===== src/rtl/ddr3_app_arbiter_pkg.sv =====
// ddr3_app_arbiter_pkg: shared state encodings, MIG command codes and default widths
package ddr3_app_arbiter_pkg;
  typedef enum logic [1:0] {IDLE, WRITE, READ, DRAIN} state_t;
  localparam logic [2:0] CMD_WR = 3'b000;
  localparam logic [2:0] CMD_RD = 3'b001;
  localparam int ADDR_W_DEF = 29;
  localparam int LEN_W_DEF = 8;
  localparam int ADDR_STEP_DEF = 8;
endpackage


===== src/rtl/ddr3_app_arbiter_if.sv =====
// ddr3_app_arbiter_if: user burst requests on one side, MIG app command/handshake on the other
interface ddr3_app_arbiter_if
  import ddr3_app_arbiter_pkg::*;
#(
  parameter int ADDR_W = ADDR_W_DEF,
  parameter int LEN_W = LEN_W_DEF
) ();
  logic init_calib_complete;
  logic wr_req;
  logic [ADDR_W-1:0] wr_addr;
  logic [LEN_W-1:0] wr_len;
  logic wr_data_rd;
  logic wr_done;
  logic rd_req;
  logic [ADDR_W-1:0] rd_addr;
  logic [LEN_W-1:0] rd_len;
  logic rd_data_valid;
  logic rd_done;
  logic [ADDR_W-1:0] app_addr;
  logic [2:0] app_cmd;
  logic app_en;
  logic app_wdf_wren;
  logic app_wdf_end;
  logic app_rdy;
  logic app_wdf_rdy;
  logic app_rd_data_valid;
  modport master (
    input init_calib_complete, wr_req, wr_addr, wr_len, rd_req, rd_addr, rd_len,
          app_rdy, app_wdf_rdy, app_rd_data_valid,
    output wr_data_rd, wr_done, rd_data_valid, rd_done,
           app_addr, app_cmd, app_en, app_wdf_wren, app_wdf_end
  );
  modport slave (
    output init_calib_complete, wr_req, wr_addr, wr_len, rd_req, rd_addr, rd_len,
           app_rdy, app_wdf_rdy, app_rd_data_valid,
    input wr_data_rd, wr_done, rd_data_valid, rd_done,
          app_addr, app_cmd, app_en, app_wdf_wren, app_wdf_end
  );
endinterface


===== src/rtl/ddr3_app_arbiter.sv =====
// ddr3_app_arbiter: round-robin write/read burst arbiter driving the MIG app command port
module ddr3_app_arbiter
  import ddr3_app_arbiter_pkg::*;
#(
  parameter int ADDR_W = ADDR_W_DEF,
  parameter int LEN_W = LEN_W_DEF,
  parameter int ADDR_STEP = ADDR_STEP_DEF
) (
  input logic ui_clk,
  input logic ui_rst_n,
  ddr3_app_arbiter_if.master bus
);
  logic [1:0] rst_sync;
  logic rst_n_s;
  state_t state, state_nx;
  logic [ADDR_W-1:0] addr_q;
  logic [LEN_W-1:0] beats;
  logic [LEN_W:0] outst;
  logic last_rd, have, grant_wr, grant_rd, wr_go, cmd_rd, ret, wr_done, rd_done;
  // reset asserts asynchronously, releases two clocks later in ui_clk domain
  always_ff @(posedge ui_clk or negedge ui_rst_n)
    if (!ui_rst_n) rst_sync <= '0;
    else rst_sync <= {rst_sync[0], 1'b1};
  assign rst_n_s = rst_sync[1];
  // grant decision, beat acceptance and next state
  always_comb begin
    have = beats != '0;
    grant_wr = state == IDLE && bus.init_calib_complete && bus.wr_req && (!bus.rd_req || last_rd);
    grant_rd = state == IDLE && bus.init_calib_complete && bus.rd_req && !grant_wr;
    wr_go = state == WRITE && bus.app_rdy && bus.app_wdf_rdy && have;
    cmd_rd = state == READ && bus.app_rdy && have;
    ret = bus.app_rd_data_valid && outst != '0;
    wr_done = state == WRITE && !have;
    rd_done = outst == '0 && ((state == READ && !have) || state == DRAIN);
    state_nx = grant_wr ? WRITE :
               grant_rd ? READ :
               (wr_done || rd_done) ? IDLE :
               (state == READ && !have) ? DRAIN : state;
  end
  assign bus.app_en = wr_go || cmd_rd;
  assign bus.app_wdf_wren = wr_go;
  assign bus.app_wdf_end = wr_go;
  assign bus.wr_data_rd = wr_go;
  assign bus.wr_done = wr_done;
  assign bus.rd_done = rd_done;
  assign bus.app_cmd = state == WRITE ? CMD_WR : CMD_RD;
  assign bus.app_addr = state == IDLE ? '0 : addr_q;
  assign bus.rd_data_valid = bus.app_rd_data_valid && rst_n_s;
  // state, burst address/length latch and outstanding-read count
  always_ff @(posedge ui_clk or negedge rst_n_s)
    if (!rst_n_s) begin
      state <= IDLE;
      addr_q <= '0;
      beats <= '0;
      outst <= '0;
      last_rd <= 1'b1;
    end else begin
      state <= state_nx;
      if (grant_wr || grant_rd) begin
        addr_q <= grant_wr ? bus.wr_addr : bus.rd_addr;
        beats <= grant_wr ? bus.wr_len : bus.rd_len;
        last_rd <= grant_rd;
      end else if (bus.app_en) begin
        addr_q <= addr_q + ADDR_W'(ADDR_STEP);
        beats <= beats - LEN_W'(1);
      end
      outst <= outst + {{LEN_W{1'b0}}, cmd_rd} - {{LEN_W{1'b0}}, ret};
    end
endmodule


===== src/flat_wrapper.sv =====
// flat-port wrapper written by rule: the top's interface ports become plain ports
module ddr3_app_arbiter_flat import ddr3_app_arbiter_pkg::*;
#(
  parameter int ADDR_W = ADDR_W_DEF,
  parameter int LEN_W = LEN_W_DEF,
  parameter int ADDR_STEP = ADDR_STEP_DEF
)
  (ui_clk, ui_rst_n, bus_init_calib_complete, bus_wr_req, bus_wr_addr, bus_wr_len, bus_rd_req, bus_rd_addr, bus_rd_len, bus_app_rdy, bus_app_wdf_rdy, bus_app_rd_data_valid, bus_wr_data_rd, bus_wr_done, bus_rd_data_valid, bus_rd_done, bus_app_addr, bus_app_cmd, bus_app_en, bus_app_wdf_wren, bus_app_wdf_end);
  ddr3_app_arbiter_if #(.ADDR_W(ADDR_W), .LEN_W(LEN_W)) bus_i ();
  input logic ui_clk;
  input logic ui_rst_n;
  input wire logic [$bits(bus_i.init_calib_complete)-1:0] bus_init_calib_complete;
  input wire logic [$bits(bus_i.wr_req)-1:0] bus_wr_req;
  input wire logic [$bits(bus_i.wr_addr)-1:0] bus_wr_addr;
  input wire logic [$bits(bus_i.wr_len)-1:0] bus_wr_len;
  input wire logic [$bits(bus_i.rd_req)-1:0] bus_rd_req;
  input wire logic [$bits(bus_i.rd_addr)-1:0] bus_rd_addr;
  input wire logic [$bits(bus_i.rd_len)-1:0] bus_rd_len;
  input wire logic [$bits(bus_i.app_rdy)-1:0] bus_app_rdy;
  input wire logic [$bits(bus_i.app_wdf_rdy)-1:0] bus_app_wdf_rdy;
  input wire logic [$bits(bus_i.app_rd_data_valid)-1:0] bus_app_rd_data_valid;
  output wire logic [$bits(bus_i.wr_data_rd)-1:0] bus_wr_data_rd;
  output wire logic [$bits(bus_i.wr_done)-1:0] bus_wr_done;
  output wire logic [$bits(bus_i.rd_data_valid)-1:0] bus_rd_data_valid;
  output wire logic [$bits(bus_i.rd_done)-1:0] bus_rd_done;
  output wire logic [$bits(bus_i.app_addr)-1:0] bus_app_addr;
  output wire logic [$bits(bus_i.app_cmd)-1:0] bus_app_cmd;
  output wire logic [$bits(bus_i.app_en)-1:0] bus_app_en;
  output wire logic [$bits(bus_i.app_wdf_wren)-1:0] bus_app_wdf_wren;
  output wire logic [$bits(bus_i.app_wdf_end)-1:0] bus_app_wdf_end;
  assign bus_i.init_calib_complete = bus_init_calib_complete;
  assign bus_i.wr_req = bus_wr_req;
  assign bus_i.wr_addr = bus_wr_addr;
  assign bus_i.wr_len = bus_wr_len;
  assign bus_i.rd_req = bus_rd_req;
  assign bus_i.rd_addr = bus_rd_addr;
  assign bus_i.rd_len = bus_rd_len;
  assign bus_i.app_rdy = bus_app_rdy;
  assign bus_i.app_wdf_rdy = bus_app_wdf_rdy;
  assign bus_i.app_rd_data_valid = bus_app_rd_data_valid;
  assign bus_wr_data_rd = bus_i.wr_data_rd;
  assign bus_wr_done = bus_i.wr_done;
  assign bus_rd_data_valid = bus_i.rd_data_valid;
  assign bus_rd_done = bus_i.rd_done;
  assign bus_app_addr = bus_i.app_addr;
  assign bus_app_cmd = bus_i.app_cmd;
  assign bus_app_en = bus_i.app_en;
  assign bus_app_wdf_wren = bus_i.app_wdf_wren;
  assign bus_app_wdf_end = bus_i.app_wdf_end;
  ddr3_app_arbiter #(.ADDR_W(ADDR_W), .LEN_W(LEN_W), .ADDR_STEP(ADDR_STEP)) u_core (.ui_clk(ui_clk), .ui_rst_n(ui_rst_n), .bus(bus_i));
endmodule

===== config.mk =====
export PLATFORM = ihp-sg13g2
export DESIGN_NAME = ddr3_app_arbiter_flat
export DESIGN_NICKNAME = d
export VERILOG_FILES = /design/src/rtl/ddr3_app_arbiter_pkg.sv /design/src/rtl/ddr3_app_arbiter_if.sv /design/src/rtl/ddr3_app_arbiter.sv /design/src/flat_wrapper.sv
export SDC_FILE = /design/constraint.sdc
export NUM_CORES = 1
export LEC_CHECK = 0
export ABC_CLOCK_PERIOD_IN_PS = 1660
export BUFFER_PORTS_ARGS = -buffer_cell sg13g2_buf_2
export CAP_MARGIN = 40
export CORE_AREA = 18 18 117 144
export CTS_CLUSTER_SIZE = 8
export DETAILED_ROUTE_END_ITERATION = 10
export DIE_AREA = 0 0 135 162
export PLACE_DENSITY = 0.85
export RECOVER_POWER = 100
export SYNTH_ARGS = -nofsm -noshare
export SYNTH_HDL_FRONTEND = slang
export SYNTH_SLANG_ARGS = --single-unit

===== constraint.sdc =====
create_clock -name ui_clk -period 1.66 [get_ports ui_clk]
set_clock_uncertainty 0.1 [all_clocks]
set_input_delay 0.166 -clock ui_clk [delete_from_list [all_inputs] [get_ports ui_clk]]
set_output_delay 0.166 -clock ui_clk [all_outputs]
set_load 0.02 [all_outputs]

# Yosys cells after proc, flatten, opt, wreduce, memory -nomap -nowiden

Index checks and enable logic that the tools add are counted.
Widths: inputs -> output; s select.

Shift-type cells: 0
Multipliers: 0
Equal/unequal tests: 3
Add/subtract/negate cells: 4
Div/mod/pow operators: 0
Reductions and logical operators: 29
Bitwise gates (word level): 0
Muxes and demuxes: 12
Magnitude comparators: 0

Operators with widths:

| kind                  | count |
|---|---|
| $mux 29               | 4 |
| $add 29x4->29 const B | 1 |
| $mux 8                | 3 |
| $logic_and 1x1->1     | 15 |
| $add 9x1->9           | 1 |
| $logic_not 9->1       | 1 |
| $reduce_bool 9->1     | 1 |
| $sub 9x1->9           | 1 |
| $mux 2                | 4 |
| $reduce_bool 8->1     | 1 |
| $sub 8x1->8 const B   | 1 |
| $logic_or 1x1->1      | 5 |
| $eq 2x2->1 const B    | 2 |
| $reduce_bool 4->1     | 1 |
| $logic_not 1->1       | 3 |
| $eq 2x1->1 const B    | 1 |
| $logic_not 2->1       | 1 |
| $reduce_bool 2->1     | 1 |
| $mux 1                | 1 |

ROM bits: 0
Output and inout port bits: 39
RAM bits: 0
Memories kept: 0
Bits in latches: 0
Word-level logic and storage cells: 54
Register bits: 51

# Longest topological paths before layout

Depth after elaboration: 9
Mapped depth: 9

# Worst setup path before layout

Ideal clock, no wire load.

Path type: reg-to-output
From: register u_core.rst_sync[1]
To: output port bus_rd_data_valid
Cell stages (with the launch flop): 2
Required time: 1.394 ns
Slack: 0.244 ns
Buffers on the path: 0
Arrival time: 1.150 ns
Cell sequence: dfrbpq_1 and2_1

Cells in the longest elaborated chain, start to end: 1

RTL lines:

| item                   | line                   | source |
|---|---|---|
| from (decl)            | ddr3_app_arbiter.sv:13 | `logic [1:0] rst_sync;` |
| from (signal assigned) | ddr3_app_arbiter.sv:23 | `else rst_sync <= {rst_sync[0], 1'b1};` |
| $logic_and 1x1->1      | ddr3_app_arbiter.sv:48 | `assign bus.rd_data_valid = bus.app_rd_data_valid && rst_n_s;` |
| to (decl)              | flat_wrapper.sv:24     | `output wire logic [$bits(bus_i.rd_data_valid)-1:0] bus_rd_data_valid;` |

Every way passes these cells.

# Worst setup path after layout

From: register u_core.state[0]
To: output port bus_app_en

Cells in the longest elaborated chain, start to end: 5

RTL lines:

| item                            | line                   | source |
|---|---|---|
| from (decl)                     | ddr3_app_arbiter.sv:15 | `state_t state, state_nx;` |
| from (signal assigned)          | ddr3_app_arbiter.sv:58 | `state <= state_nx;` |
| $eq 2x1->1                      | ddr3_app_arbiter.sv:30 | `wr_go = state == WRITE && bus.app_rdy && bus.app_wdf_rdy && have;` |
| $logic_and 1x1->1 (3 in series) | ddr3_app_arbiter.sv:30 |  |
| $logic_or 1x1->1 (*)            | ddr3_app_arbiter.sv:40 | `assign bus.app_en = wr_go \|\| cmd_rd;` |
| to (decl)                       | flat_wrapper.sv:28     | `output wire logic [$bits(bus_i.app_en)-1:0] bus_app_en;` |

Mark *: on every way between the ends. The rest lies on a longest branch, timed or not.

==> summary.txt <==
YOSYS
------------------------------------------------------------------------------------
Number of library cell types mapped by synthesis                                  30
Number of synthesized register bits                                               51
Sequential element share of the synthesized area                               39.0%
Post-Synthesis Cell Area                                                  6410 sq um
Number of cells produced by synthesis                                            433
Ys Warns                                                                           1
Syn avg cell area                                                         14.8 sq um

CLOCK TREE
------------------------------------------------------------------------------------
TritonCTS sink count                                                              51
Register clock-pin slew on the reported worst setup and hold paths           0.05 ns
Clock tree from TritonCTS                                                       done
Master cell of the clock root buffer                                           buf_4
Worst-case clock buffer depth                                                      2
Later-pin clock latency in the skew report                                   0.24 ns
TritonCTS Buffers                                                                  9
CTS H-tree depth                                                                   3

FINAL LAYOUT
------------------------------------------------------------------------------------
Filler cell count                                                                669
Core occupancy in the finished layout                                          62.6%
Most common cell after layout, fill and taps aside                             buf_2
Highest-count cells in the layout ignoring fill and taps                94 x buf_2, 71 x buf_1, 51 x dfrbpq_1, 42 x nor2_1, 30 x nor2b_1
Layout area overhead                                                           19.8%
Count of inserted antenna diode cells                                              0
Share of layout cells above drive strength 1                                   19.0%
Net count of the finished layout                                                 658
Final cell count without fillers                                                 579
Post-layout instance area                                                 7680 sq um

STA
------------------------------------------------------------------------------------
Maximum clock frequency                                                      645 MHz
Setup violation total in the final timing report                                   0
Worst slew margin relative to its limit                                        87.4%
Final critical path time including I/O delays and setup                      1.55 ns
Final hold slack                                                           0.0192 ns
Number of max-slew violations in the final report                                  0
Max-fanout violation count                                                         0
Worst-Margin Slew                                                           0.317 ns
Accumulated negative setup slack                                                0 ns
Crit share post-route                                                          93.4%
Setup repair after global routing missed its margin                               no
Final Hold Fails                                                                   0

GLOBAL ROUTING
------------------------------------------------------------------------------------
Gr usage total                                                                 9.30%
Remaining global-route overflow                                                    0
Initial antenna violation count                                                    0
Vias in the first global route                                                  3528
Global-route wire length before repair                                  23000 microns
Largest net degree at the start of global routing                                  9

POWER
------------------------------------------------------------------------------------
Highest ir drop seen on vdd                                                0.00912 V
Static Leakage                                                                324 nW
Power density over the cells                                             679 nW/um^2

ROUTING
------------------------------------------------------------------------------------
Post-detailed-routing wire length                                       14900 microns
Iter 0 DRT Violations                                                            267
Via density per instance                                                        6.27
DRC violation count after routing                                                  0
Routed length per placed instance                                       25.7 microns
Final antenna-violating net count                                                  0
Total iterations of the first detailed-routing run                                 5
Vias post-DR                                                                    3628

FLOORPLANNING
------------------------------------------------------------------------------------
Die extent in x                                                          135 microns
Y dimension of the die                                                   162 microns
Tapcells inserted                                                                  0
Area of the die                                                          21900 sq um
Core outline area                                                        12300 sq um
IO Pins                                                                          121
Starting Density                                                               52.3%
Placement Rows                                                                    33

CRITICAL PATH
------------------------------------------------------------------------------------
Kind of launch point of the worst setup path                               flip-flop
Worst EP required                                                            1.39 ns
Flop2flop setup slack                                                        0.12 ns
Critical Path AT                                                             1.28 ns
Nature of the critical path endpoint                                    primary output
Critical path fanouts, max                                                         8
Type of the worst setup path                                                 reg2out

PLACED DESIGN
------------------------------------------------------------------------------------
Hpwl dp                                                                 12200 microns
# port buffers                                                                   118
Placed Instances                                                                 555
Placement-stage cell area                                                 7480 sq um
Weighted congestion at the end of routability-driven global placement          0.568

WORST HOLD PATH
------------------------------------------------------------------------------------
Worst min-delay path category                                                 in2reg

RUN STATUS
------------------------------------------------------------------------------------
Status                                                                  finished clean

FLOW RUN
------------------------------------------------------------------------------------
Maxcap violations                                                                  0

-- kinds of logic after synthesis --
logic type / Yosys count / synth area share (%)
compound gates: 61 / 9.67
xor+xnor: 24 / 5.43
buf+inv: 59 / 7.10
flops: 51 / 39.0
mux: 28 / 7.92
other cells: 2 / 0.226
simple gates: 208 / 30.7
-- registers in the layout (all words and copies together), names as in the netlist --
signal           flops
u_core.addr_q       29
u_core.outst         9
u_core.beats         8
u_core.rst_sync      2
u_core.state         2
u_core.last_rd       1
-- stage by stage --
stage / worst slack, ns / total power (W)
global placement: 0.141 / 0.00469
CTS: 0.0438 / 0.00526
detailed placement: 0.0782 / 0.00478
finish: 0.109 / 0.00522
global route: 0.00860 / 0.00554
floorplan: 0.244 / 0.00409
-- cell usage after synthesis --
| master | count | area, sq um |
|---|---|---|
| and3_1 | 8 | 102 |
| a21oi_1 | 26 | 236 |
| nand4_1 | 21 | 229 |
| mux2_1 | 28 | 508 |
| and2_1 | 7 | 63.5 |
| and4_1 | 9 | 131 |
| buf_8 | 3 | 70.8 |
| or2_1 | 2 | 18.1 |
| inv_1 | 21 | 114 |
| tiehi | 1 | 7.26 |
| or3_1 | 2 | 25.4 |
| buf_2 | 9 | 81.6 |
| nand3_1 | 26 | 236 |
| o21ai_1 | 13 | 118 |
| nand2_1 | 21 | 152 |
| a221oi_1 | 5 | 72.6 |
| nor2b_1 | 30 | 272 |
| a21o_1 | 5 | 63.5 |
| nor4_2 | 3 | 65.3 |
| a22oi_1 | 12 | 130 |
| dfrbpq_1 | 51 | 2500 |
| nor4_1 | 6 | 65.3 |
| xnor2_1 | 9 | 131 |
| buf_1 | 26 | 189 |
| nand2b_1 | 12 | 109 |
| nand3b_1 | 7 | 88.9 |
| xor2_1 | 15 | 218 |
| nor2_1 | 43 | 312 |
| tielo | 1 | 7.26 |
| nor3_1 | 11 | 99.8 |
-- layer usage --
metal	track usage, %	routed length (microns)	up-vias
Metal1	-	-	1831
Metal2	25.2	8100	1630
Metal3	13.1	5830	160
Metal4	0.212	894	7
Metal5	0	72	-
-- critical path, cell delays in order, from the launching register on --
cell,delay (ns)
dfrbpq_1,0.24
nand2b_1,0.15
a221oi_1,0.21
buf_2,0.17
buf_2,0.14
buf_2,0.13
-- power breakdown --
group,internal [W],switching [W]
registers,0.00232,0.000349
logic,0.000921,0.00115
clock network,0.000209,0.000274
total,0.00345,0.00177
-- path summary, 6_finish.rpt --
path / startpoint / end / cells past startpoint
min in group asynchronous: u_core.rst_sync[1] / u_core.outst[1] / 0
setup reg to reg: u_core.addr_q[4] / u_core.addr_q[23] / 7
setup / recovery: u_core.state[0] / bus_app_en / 5
max in group asynchronous: u_core.rst_sync[1] / u_core.state[0] / 2
hold / removal: bus_rd_addr[17] / u_core.addr_q[17] / 3
hold reg to reg: u_core.rst_sync[0] / u_core.rst_sync[1] / 0
-- cell type report --
cell class                 count  area [sq um]  area share, %
multi-input combinational    321          3450           44.9
sequential                    51          2500           32.5
timing repair buffer         169          1440           18.7
clock buffer                   9           131           1.70
inverter                      21           114           1.49
clock inverter                 5          27.2          0.354
tie                            3          21.8          0.283
-- timing repair --
| item | 4_1_cts | 5_1_grt |
|---|---|---|
| setup buffers | 0 | 8 |
| endpoints found under the hold margin | 2 | 1 |
| endpoints found under the setup margin | 2 | 17 |
| hold buffers | 1 | 1 |
| pin swaps | 0 | 3 |
| resized for setup | 1 | 6 |
Note: power is estimated with default switching activity, not from simulation.
